[config.mk]
export PLATFORM = asap7
export DESIGN_NAME = xgmii_frame_gen
export DESIGN_NICKNAME = d
export VERILOG_FILES = /design/src/rtl/xgmii_gen_pkg.sv /design/src/rtl/xgmii_payload_src.sv /design/src/rtl/xgmii_frame_gen.sv
export SDC_FILE = /design/constraint.sdc
export NUM_CORES = 1
export LEC_CHECK = 0
export BUFFER_PORTS_ARGS = -buffer_cell BUFx2_ASAP7_75t_R
export CAP_MARGIN = 20
export CELL_PAD_IN_SITES_DETAIL_PLACEMENT = 1
export CELL_PAD_IN_SITES_GLOBAL_PLACEMENT = 1
export CORE_MARGIN = 2
export CORE_UTILIZATION = 42
export CORNER = BC
export DETAILED_ROUTE_END_ITERATION = 8
export PLACE_DENSITY_LB_ADDON = 0.2
export SYNTH_ARGS = -nofsm -noshare
export SYNTH_HDL_FRONTEND = slang
export SYNTH_SLANG_ARGS = --single-unit
[constraint.sdc]
# times in ps, capacitances in fF
create_clock -name clk -period 440 [get_ports clk]
set_input_delay 88 -clock clk [delete_from_list [all_inputs] [get_ports clk]]
set_output_delay 88 -clock clk [all_outputs]
set_load 10 [all_outputs]
[src/rtl/xgmii_gen_pkg.sv]
// Shared XGMII codes, header bytes and FSM state type for the frame generator.
package xgmii_gen_pkg;

  typedef enum logic [2:0] {
    IDLE,
    PREAMBLE,
    PAYLOAD,
    TERM,
    IPG
  } state_t;

  localparam logic [7:0] C_IDLE     = 8'h07;
  localparam logic [7:0] C_START    = 8'hFB;
  localparam logic [7:0] C_TERM     = 8'hFD;
  localparam logic [7:0] C_ERROR    = 8'hFE;
  localparam logic [7:0] C_PREAMBLE = 8'h55;
  localparam logic [7:0] C_SFD      = 8'hD5;

  // Header in transmit order, lane 0 (START) in the low byte.
  localparam logic [63:0] HDR_DATA = {C_SFD, {6{C_PREAMBLE}}, C_START};
  localparam logic [7:0]  HDR_CTRL = 8'h01;

endpackage

[src/rtl/xgmii_payload_src.sv]
// Payload byte source: LANES bytes per cycle, constant or incrementing fill.
module xgmii_payload_src #(
  parameter int LANES = 8
) (
  input  logic               clk,
  input  logic               i_rst,
  input  logic               restart_i,
  input  logic               advance_i,
  input  logic               fill_mode_i,
  input  logic [7:0]         fill_byte_i,
  output logic [8*LANES-1:0] bytes_o
);

  logic       mode_q;
  logic [7:0] fill_q;
  logic [7:0] cnt_q;

  always_ff @(posedge clk or posedge i_rst) begin
    if (i_rst) begin
      mode_q <= 1'b0;
      fill_q <= '0;
      cnt_q  <= '0;
    end else if (restart_i) begin
      mode_q <= fill_mode_i;
      fill_q <= fill_byte_i;
      cnt_q  <= '0;
    end else if (advance_i) begin
      cnt_q <= cnt_q + 8'(LANES);
    end
  end

  always_comb begin
    bytes_o = '0;
    for (int unsigned i = 0; i < LANES; i++) begin
      bytes_o[8*i +: 8] = mode_q ? (cnt_q + 8'(i)) : fill_q;
    end
  end

endmodule

[src/rtl/xgmii_frame_gen.sv]
// XGMII frame generator: header, clamped payload, TERMINATE and inter-packet gap.
// Optional error injection port enabled by FRAME_GEN_ERR_INJECT_EN.
module xgmii_frame_gen
  import xgmii_gen_pkg::*;
#(
  parameter int DATA_WIDTH = 64,
  parameter int CTRL_WIDTH = DATA_WIDTH / 8,
  parameter int MIN_LEN    = 64,
  parameter int MAX_LEN    = 1518,
  parameter int LEN_WIDTH  = 16
) (
  input  logic                  clk,
  input  logic                  i_rst,
  input  logic                  i_start,
  input  logic [LEN_WIDTH-1:0]  i_payload_len,
  input  logic [7:0]            i_ipg,
  input  logic                  i_fill_mode,
  input  logic [7:0]            i_fill_byte,
`ifdef FRAME_GEN_ERR_INJECT_EN
  input  logic                  i_err_inject,
`endif
  output logic [DATA_WIDTH-1:0] o_tx_data,
  output logic [CTRL_WIDTH-1:0] o_tx_ctrl,
  output logic                  o_busy,
  output logic                  o_done
);

  localparam int LANES = DATA_WIDTH / 8;
  localparam logic [LEN_WIDTH-1:0] LANES_L = LEN_WIDTH'(LANES);
  localparam logic [127:0]         HDR_EXT  = {64'h0, HDR_DATA};
  localparam logic [15:0]          HDR_CEXT = {8'h0, HDR_CTRL};

  state_t                state_q;
  logic [LEN_WIDTH-1:0]  rem_q;
  logic [7:0]            ipg_q;
  logic [8:0]            gap_q;
  logic [DATA_WIDTH-1:0] data_q;
  logic [CTRL_WIDTH-1:0] ctrl_q;
  logic                  busy_q;
  logic                  done_q;

  logic [LEN_WIDTH-1:0]  len_d;
  logic [8:0]            term_gap_d;
  logic [8:0]            ipg_gap_d;
  logic                  hdr_sel_d;
  logic                  accept_d;
  logic                  err_d;
  logic [DATA_WIDTH-1:0] hdr_data_d;
  logic [CTRL_WIDTH-1:0] hdr_ctrl_d;
  logic [DATA_WIDTH-1:0] pay_data_d;
  logic [CTRL_WIDTH-1:0] pay_ctrl_d;
  logic [DATA_WIDTH-1:0] src_bytes;

`ifdef FRAME_GEN_ERR_INJECT_EN
  assign err_d = i_err_inject;
`else
  assign err_d = 1'b0;
`endif

  assign accept_d = (state_q == IDLE) && i_start;

  xgmii_payload_src #(
    .LANES (LANES)
  ) u_src (
    .clk         (clk),
    .i_rst       (i_rst),
    .restart_i   (accept_d),
    .advance_i   (state_q == PAYLOAD),
    .fill_mode_i (i_fill_mode),
    .fill_byte_i (i_fill_byte),
    .bytes_o     (src_bytes)
  );

  always_comb begin
    if (i_payload_len < LEN_WIDTH'(MIN_LEN)) begin
      len_d = LEN_WIDTH'(MIN_LEN);
    end else if (i_payload_len > LEN_WIDTH'(MAX_LEN)) begin
      len_d = LEN_WIDTH'(MAX_LEN);
    end else begin
      len_d = i_payload_len;
    end
  end

  // Header spans at most two words, so PREAMBLE always emits the second (last) one.
  assign hdr_sel_d  = (state_q == PREAMBLE);
  assign hdr_data_d = HDR_EXT[DATA_WIDTH*int'(hdr_sel_d) +: DATA_WIDTH];
  assign hdr_ctrl_d = HDR_CEXT[CTRL_WIDTH*int'(hdr_sel_d) +: CTRL_WIDTH];

  // Idle lanes after TERMINATE in a partial word; only used when rem_q < LANES.
  assign term_gap_d = 9'(LANES - 1) - 9'(rem_q);
  assign ipg_gap_d  = gap_q + 9'(LANES);

  always_comb begin
    pay_data_d = '0;
    pay_ctrl_d = '0;
    for (int unsigned i = 0; i < LANES; i++) begin
      if (LEN_WIDTH'(i) < rem_q) begin
        pay_data_d[8*i +: 8] = err_d ? C_ERROR : src_bytes[8*i +: 8];
        pay_ctrl_d[i]        = err_d;
      end else if (LEN_WIDTH'(i) == rem_q) begin
        pay_data_d[8*i +: 8] = C_TERM;
        pay_ctrl_d[i]        = 1'b1;
      end else begin
        pay_data_d[8*i +: 8] = C_IDLE;
        pay_ctrl_d[i]        = 1'b1;
      end
    end
  end

  always_ff @(posedge clk or posedge i_rst) begin
    if (i_rst) begin
      state_q <= IDLE;
      rem_q   <= '0;
      ipg_q   <= '0;
      gap_q   <= '0;
      data_q  <= {LANES{C_IDLE}};
      ctrl_q  <= '1;
      busy_q  <= 1'b0;
      done_q  <= 1'b0;
    end else begin
      done_q <= 1'b0;
      case (state_q)
        IDLE: begin
          data_q <= {LANES{C_IDLE}};
          ctrl_q <= '1;
          busy_q <= 1'b0;
          if (i_start) begin
            data_q  <= hdr_data_d;
            ctrl_q  <= hdr_ctrl_d;
            busy_q  <= 1'b1;
            rem_q   <= len_d;
            ipg_q   <= i_ipg;
            gap_q   <= '0;
            state_q <= (LANES == 8) ? PAYLOAD : PREAMBLE;
          end
        end
        PREAMBLE: begin
          data_q  <= hdr_data_d;
          ctrl_q  <= hdr_ctrl_d;
          state_q <= PAYLOAD;
        end
        PAYLOAD: begin
          data_q <= pay_data_d;
          ctrl_q <= pay_ctrl_d;
          if (rem_q < LANES_L) begin
            rem_q  <= '0;
            done_q <= 1'b1;
            gap_q  <= term_gap_d;
            if (term_gap_d >= {1'b0, ipg_q}) begin
              state_q <= IDLE;
              busy_q  <= 1'b0;
            end else begin
              state_q <= IPG;
            end
          end else if (rem_q == LANES_L) begin
            rem_q   <= '0;
            state_q <= TERM;
          end else begin
            rem_q <= rem_q - LANES_L;
          end
        end
        TERM: begin
          data_q <= {{(LANES-1){C_IDLE}}, C_TERM};
          ctrl_q <= '1;
          done_q <= 1'b1;
          gap_q  <= 9'(LANES - 1);
          if (9'(LANES - 1) >= {1'b0, ipg_q}) begin
            state_q <= IDLE;
            busy_q  <= 1'b0;
          end else begin
            state_q <= IPG;
          end
        end
        IPG: begin
          data_q <= {LANES{C_IDLE}};
          ctrl_q <= '1;
          gap_q  <= ipg_gap_d;
          if (ipg_gap_d >= {1'b0, ipg_q}) begin
            state_q <= IDLE;
            busy_q  <= 1'b0;
          end
        end
        default: begin
          state_q <= IDLE;
          busy_q  <= 1'b0;
        end
      endcase
    end
  end

  assign o_tx_data = data_q;
  assign o_tx_ctrl = ctrl_q;
  assign o_busy    = busy_q;
  assign o_done    = done_q;

endmodule
==> reports/metrics.csv, run 1 <==
stage;metric;value;unit
outcome;status;finished, final reports clean;
global_routing;gr-total-overflow;0;
clock_network;htree_levels;4;
clock_network;cts.sinks;124;
layout;nFillCells;1579;
yosys;synthAdderAreaFrac;0.265;%
detailed_routing;first_iter_violations;137;
placement;portBuffers;109;
worst_setup_path;worstPathArrival;362;ps
floorplan;rows;56;
yosys;synth_xor_area_share;1.46;%
timing;period_needed;307;ps
yosys;synth_flop_cell;DFFASRHQNx1;
timing;min_period_over_period;69.8;%
worst_setup_path;startpoint_type;flop;
placement;gp_congestion;0.586;
clock_network;cts_made_buffers;17;
floorplan;core;231;sq um
floorplan;initial_core_util;42.9;%
pwr;vdd_ir_drop_max;6.85;mV
yosys;synth_seq_area_share;47.5;%
worst_setup_path;crit_fanout;23;
floorplan;die_x;19.4;um
pwr;swShare;47.0;%
pwr;sequentialPowerShare;27.2;%
worst_setup_path;cp.required;495;ps
yosys;synthArstFlopShare;100;%
placement;dp_hpwl;2010;um
job;drv_cap;0;
detailed_routing;routed_wl;2600;um
yosys;ys_warn_count;1;
pwr;p_total;0.00330;W
global_routing;grt_use_total;8.37;%
pwr;pwr-share-clk;14.7;%
clock_network;cts_tree;built;
layout;mostFrequentLayoutCells;DFFASRHQNx1, TIEHIx1, INVx1, BUFx2, AO21x1;
clock_network;root_buffer;BUFx4;
layout;drive_gt1_share;29.5;%
layout;syn_to_final_growth;20.4;%
timing;hold_viol;0;
global_routing;grt_max_degree;53;
placement;post-place-cells;1010;
timing;rsz0062_at_grt;no;
worst_setup_path;critical_path_class;flop to flop;
yosys;synth_compound_area_share;29.1;%
global_routing;grt_first_pass_wirelength;3980;um
timing;fmax;3260;MHz
pwr;power_density;27700;mW/mm^2
detailed_routing;vias;7595;
detailed_routing;routedWlPerCell;2.50;um
detailed_routing;drc;0;
yosys;yosysUniqueCellTypes;37;
detailed_routing;wl_m4;210;um
pwr;p_leak;55.7;nW
layout;stdcell_count;1041;
clock_network;ctsHoldBuffers;0;
pwr;combinationalPowerShare;58.1;%
global_routing;grt_pass1_vias;7107;
timing;finalSetupViolations;0;
yosys;synth_comb_area_leader;compound AO/OA/AOI/OAI gates;
detailed_routing;drt_first_pass_iters;3;
floorplan;num_io_pins;110;
detailed_routing;ant_nets;0;
yosys;netlist_instances;696;
min_path;hp-class;primary input to async pin;
timing;maxSlewViolCount;0;
detailed_routing;m2Wirelength;995;um
pwr;p_int;0.00175;W
clock_network;cts.repair.resized;0;
layout;num-nets-final;953;
clock_network;insertion_delay;63;ps
yosys;avgSynthCellArea;0.142;sq um
pwr;power_switching;0.00155;W
clock_network;cts_buffer_depth;2;
detailed_routing;vias_per_cell;7.30;
timing;fin_setup_tns;0;ps
yosys;synth_area;99.1;sq um
layout;diodes;0;
timing;max_slew_margin;61.2;%
floorplan;die_area;375;sq um
yosys;synthSimpleGateAreaFrac;13.3;%
yosys;ys_ff_latch;124;
timing;fin_skew;4.48;ps
clock_network;postCtsSetupRepairBufs;0;
floorplan;die_h;19.4;um
detailed_routing;wl_m3;1320;um
timing;worstMarginPinSlew;124;ps
worst_setup_path;worstSetupEndpointType;flop;
clock_network;clk_transition_reported_paths;13;ps
timing;hold_ws;37.7;ps
-- logic make-up after synthesis --
kind of cell	after synthesis
compound gates	258
buf+inv	160
simple gates	142
xor+xnor	9
other cells	1
flops	124
fa+ha+maj	2
-- path summary, 6_finish.rpt --
check | cells past startpoint | slack, ps | to | startpoint
min in group clk | 2 | 39 | u_src.mode_q | i_fill_mode
hold reg to reg | 1 | 39 | gap_q[0] | gap_q[0]
setup reg to reg | 5 | 133 | rem_q[2] | state_q[0]
setup / recovery | 5 | 133 | rem_q[2] | state_q[0]
hold / removal | 2 | 38 | u_src.fill_q[3] | i_rst
max in group asynchronous | 4 | 263 | o_tx_data[59] | i_rst
-- Yosys cell counts (all sizes together) (22+ instances only) --
cell type	number	area share, %
INV	122	5.4
DFFASRHQN	124	47
AO32	22	2.6
AO21	74	6.5
AND2	23	2.2
BUF	38	3.0
NAND2	30	2.7
OA21	54	5.6
OAI21	26	3.1
AOI22	40	5.9
AND3	26	2.3
-- worst max-delay path, stage by stage (launching register included) --
cell,delay (ps)
DFFASRHQNx1,90
AND3x1,62
AO21x1,65
AND2x2,37
OA211x2,27
AO21x1,16
-- through the flow --
step / worst slack (ps) / cell area, sq um / util [%]
final: 133 / 119 / 51.6
after global routing: 127 / 119 / 51.6
after CTS: 137 / 119 / 51.6
after detailed placement: 142 / 114 / 49.3
after global placement: 147 / 113 / 49.0
after floorplan: 170 / 104 / -
-- routing by layer --
metal | GRT usage (%) | share of wire [%]
M3 | 17.5 | 51
M5 | 1.95 | 3.0
M6 | 0 | 0
M7 | 0 | 0
M2 | 19.0 | 38
M4 | 2.25 | 8.1
-- registers in the layout, indices dropped and copies added (netlist names) --
signal        cells
gap_q             9
ipg_q             8
o_busy            1
o_done            1
o_tx_ctrl         8
o_tx_data        64
rem_q            16
state_q           3
u_src.cnt_q       5
u_src.fill_q      8
u_src.mode_q      1
-- power groups by stage --
stage          Combinational, W  Sequential, W  Clock [W]
2_1_floorplan           0.00168       0.000843          0
3_3_place_gp            0.00189       0.000900          0
3_5_place_dp            0.00192       0.000906          0
4_1_cts                 0.00192       0.000897   0.000486
5_1_grt                 0.00198       0.000911   0.000501
6_report                0.00192       0.000899   0.000484
-- cell type report --
| type | instances | area [sq um] | area share (%) |
|---|---|---|---|
| Clock buffer | 24 | 4.61 | 3.86 |
| Clock inverter | 7 | 0.831 | 0.697 |
| Inverter | 122 | 5.37 | 4.50 |
| Multi-Input combinational cell | 411 | 43.7 | 36.7 |
| Sequential cell | 124 | 47.0 | 39.4 |
| Tap cell | 112 | 3.27 | 2.74 |
| Tie cell | 124 | 5.42 | 4.55 |
| Timing Repair Buffer | 117 | 9.03 | 7.57 |
Power figures use the tool's default switching activity.
==> run 2: changes to the inputs <==
CORE_UTILIZATION = 47   (was 42)
clock period = 300 ps   (was 440 ps; I/O delays follow)
==> reports/metrics.csv, run 2 (synthesis results as in run 1) <==
stage;metric;value;unit;change
timing;fmax;3750;MHz;+15%
global_routing;grt_pass1_vias;7218;;+1.6%
pwr;power_density;40600;mW/mm^2;+47%
layout;syn_to_final_growth;20.8;%;
min_path;hp-class;primary input to async pin;;
detailed_routing;drc;0;;unchanged
layout;mostFrequentLayoutCells;DFFASRHQNx1, TIEHIx1, INVx1, BUFx2, AO21x1;;
floorplan;die_area;343;sq um;-8.5%
clock_network;clk_transition_reported_paths;11;ps;-2 ps
layout;nFillCells;1497;;-5.2%
pwr;vdd_ir_drop_max;10.6;mV;+54%
placement;dp_hpwl;2010;um;+0.20%
timing;finalSetupViolations;0;;unchanged
placement;post-place-cells;1018;;+0.79%
job;drv_cap;0;;unchanged
clock_network;cts_buffer_depth;2;;unchanged
worst_setup_path;worstPathArrival;311;ps;-51 ps
detailed_routing;routedWlPerCell;2.48;um;-0.95%
worst_setup_path;startpoint_type;flop;;
detailed_routing;vias;7614;;+0.25%
clock_network;cts.sinks;124;;unchanged
clock_network;cts_made_buffers;17;;unchanged
clock_network;insertion_delay;62;ps;about the same
timing;maxSlewViolCount;0;;unchanged
pwr;p_leak;56.4;nW;+1.1%
timing;max_slew_margin;69.5;%;+8.3 points
layout;diodes;0;;unchanged
clock_network;ctsHoldBuffers;0;;unchanged
detailed_routing;ant_nets;0;;unchanged
worst_setup_path;cp.required;345;ps;-151 ps
layout;largest_reg_flops;64;;unchanged
timing;fin_setup_tns;0;ps;unchanged
pwr;p_int;0.00257;W;+47%
clock_network;htree_levels;4;;unchanged
pwr;power_switching;0.00229;W;+47%
detailed_routing;vias_per_cell;7.26;;-0.51%
detailed_routing;routed_wl;2600;um;-0.19%
detailed_routing;drt_first_pass_iters;4;;+1
outcome;status;finished, final reports clean;;
global_routing;gr-total-overflow;0;;unchanged
global_routing;grt_use_total;9.14;%;+0.76 points
clock_network;cts.repair.resized;0;;unchanged
timing;worstMarginPinSlew;97.7;ps;-26.4 ps
worst_setup_path;worstSetupEndpointType;flop;;
clock_network;cts_tree;built;;
pwr;sequentialPowerShare;26.2;%;-1.0 points
placement;portBuffers;109;;unchanged
layout;stdcell_count;1049;;+0.77%
timing;hold_viol;0;;unchanged
floorplan;die_x;18.5;um;-4.3%
global_routing;grt_first_pass_wirelength;4030;um;+1.1%
timing;hold_ws;7.76;ps;-29.9 ps
timing;fin_skew;3.82;ps;-0.665 ps
timing;rsz0062_at_grt;no;;
worst_setup_path;r2r_slack;34;ps;-99 ps
timing;period_needed;266;ps;-40.7 ps
timing;min_period_over_period;88.8;%;+19 points
floorplan;num_io_pins;110;;unchanged
worst_setup_path;critical_path_class;flop to flop;;
clock_network;postCtsSetupRepairBufs;0;;unchanged
pwr;combinationalPowerShare;59.7;%;+1.6 points
global_routing;grt_max_degree;45;;-15%
floorplan;rows;53;;-5.4%
clock_network;root_buffer;BUFx4;;
placement;gp_congestion;0.596;;+1.7%
detailed_routing;first_iter_violations;180;;+31%
layout;drive_gt1_share;30.5;%;+1.0 points
worst_setup_path;crit_fanout;6;;-74%
layout;num-nets-final;967;;+1.5%
pwr;swShare;47.1;%;about the same
floorplan;core;206;sq um;-11%
floorplan;die_h;18.5;um;-4.3%
floorplan;initial_core_util;48.0;%;+5.1 points
pwr;pwr-share-clk;14.1;%;-0.6 points
run 2: critical path, cell delays in order (launching register included):
cell,delay (ps)
DFFASRHQNx1,52
AND4x2,34
AND3x2,28
AND3x1,30
BUFx3,21
AND4x1,27
INVx1,21
AO21x1,22
AOI22x1,11
run 2: area by class of cell:
class / count / area [sq um] / area share, %
sequential: 124 / 47.0 / 39.3
multi-input combinational: 411 / 43.7 / 36.6
timing repair buffer: 131 / 9.99 / 8.35
tie: 124 / 5.42 / 4.53
inverter: 122 / 5.37 / 4.49
clock buffer: 23 / 4.33 / 3.62
tap: 106 / 3.09 / 2.58
clock inverter: 8 / 0.685 / 0.573
run 2: routing by layer:
metal,up-vias,wire (um),global-route usage (%)
M1,2735,-,-
M2,4265,919,19.8
M3,517,1340,19.5
M4,97,256,2.79
M5,0,82,2.21
M6,0,0,0
M7,-,0,0
run 2: through the flow:
stage	worst slack, ps	utilization, %	cell area (sq um)	power (W)
floorplan	46.3	-	104	0.00370
global placement	46.1	55.5	115	0.00414
detailed placement	40.1	55.5	115	0.00418
CTS	36.1	58.0	120	0.00486
global route	31.2	58.0	120	0.00501
finish	33.6	58.0	120	0.00486
run 2: power groups by stage:
stage	logic [W]	clock network, W	registers [W]
2_1_floorplan	0.00246	0	0.00124
3_3_place_gp	0.00286	0	0.00128
3_5_place_dp	0.00289	0	0.00128
4_1_cts	0.00290	0.000689	0.00127
5_1_grt	0.00300	0.000712	0.00129
6_report	0.00290	0.000686	0.00127
run 2: worst paths after layout:
check                           depth (start not counted)              end    startpoint
worst max-delay path                                    8    o_tx_data[20]      rem_q[6]
worst min-delay path                                    2  u_src.fill_q[0]         i_rst
worst max register to register                          8    o_tx_data[20]      rem_q[6]
worst min register to register                          1     o_tx_ctrl[4]  o_tx_ctrl[4]
max in group asynchronous                               3    o_tx_data[41]         i_rst
min in group clk                                        2         ipg_q[3]      i_ipg[3]
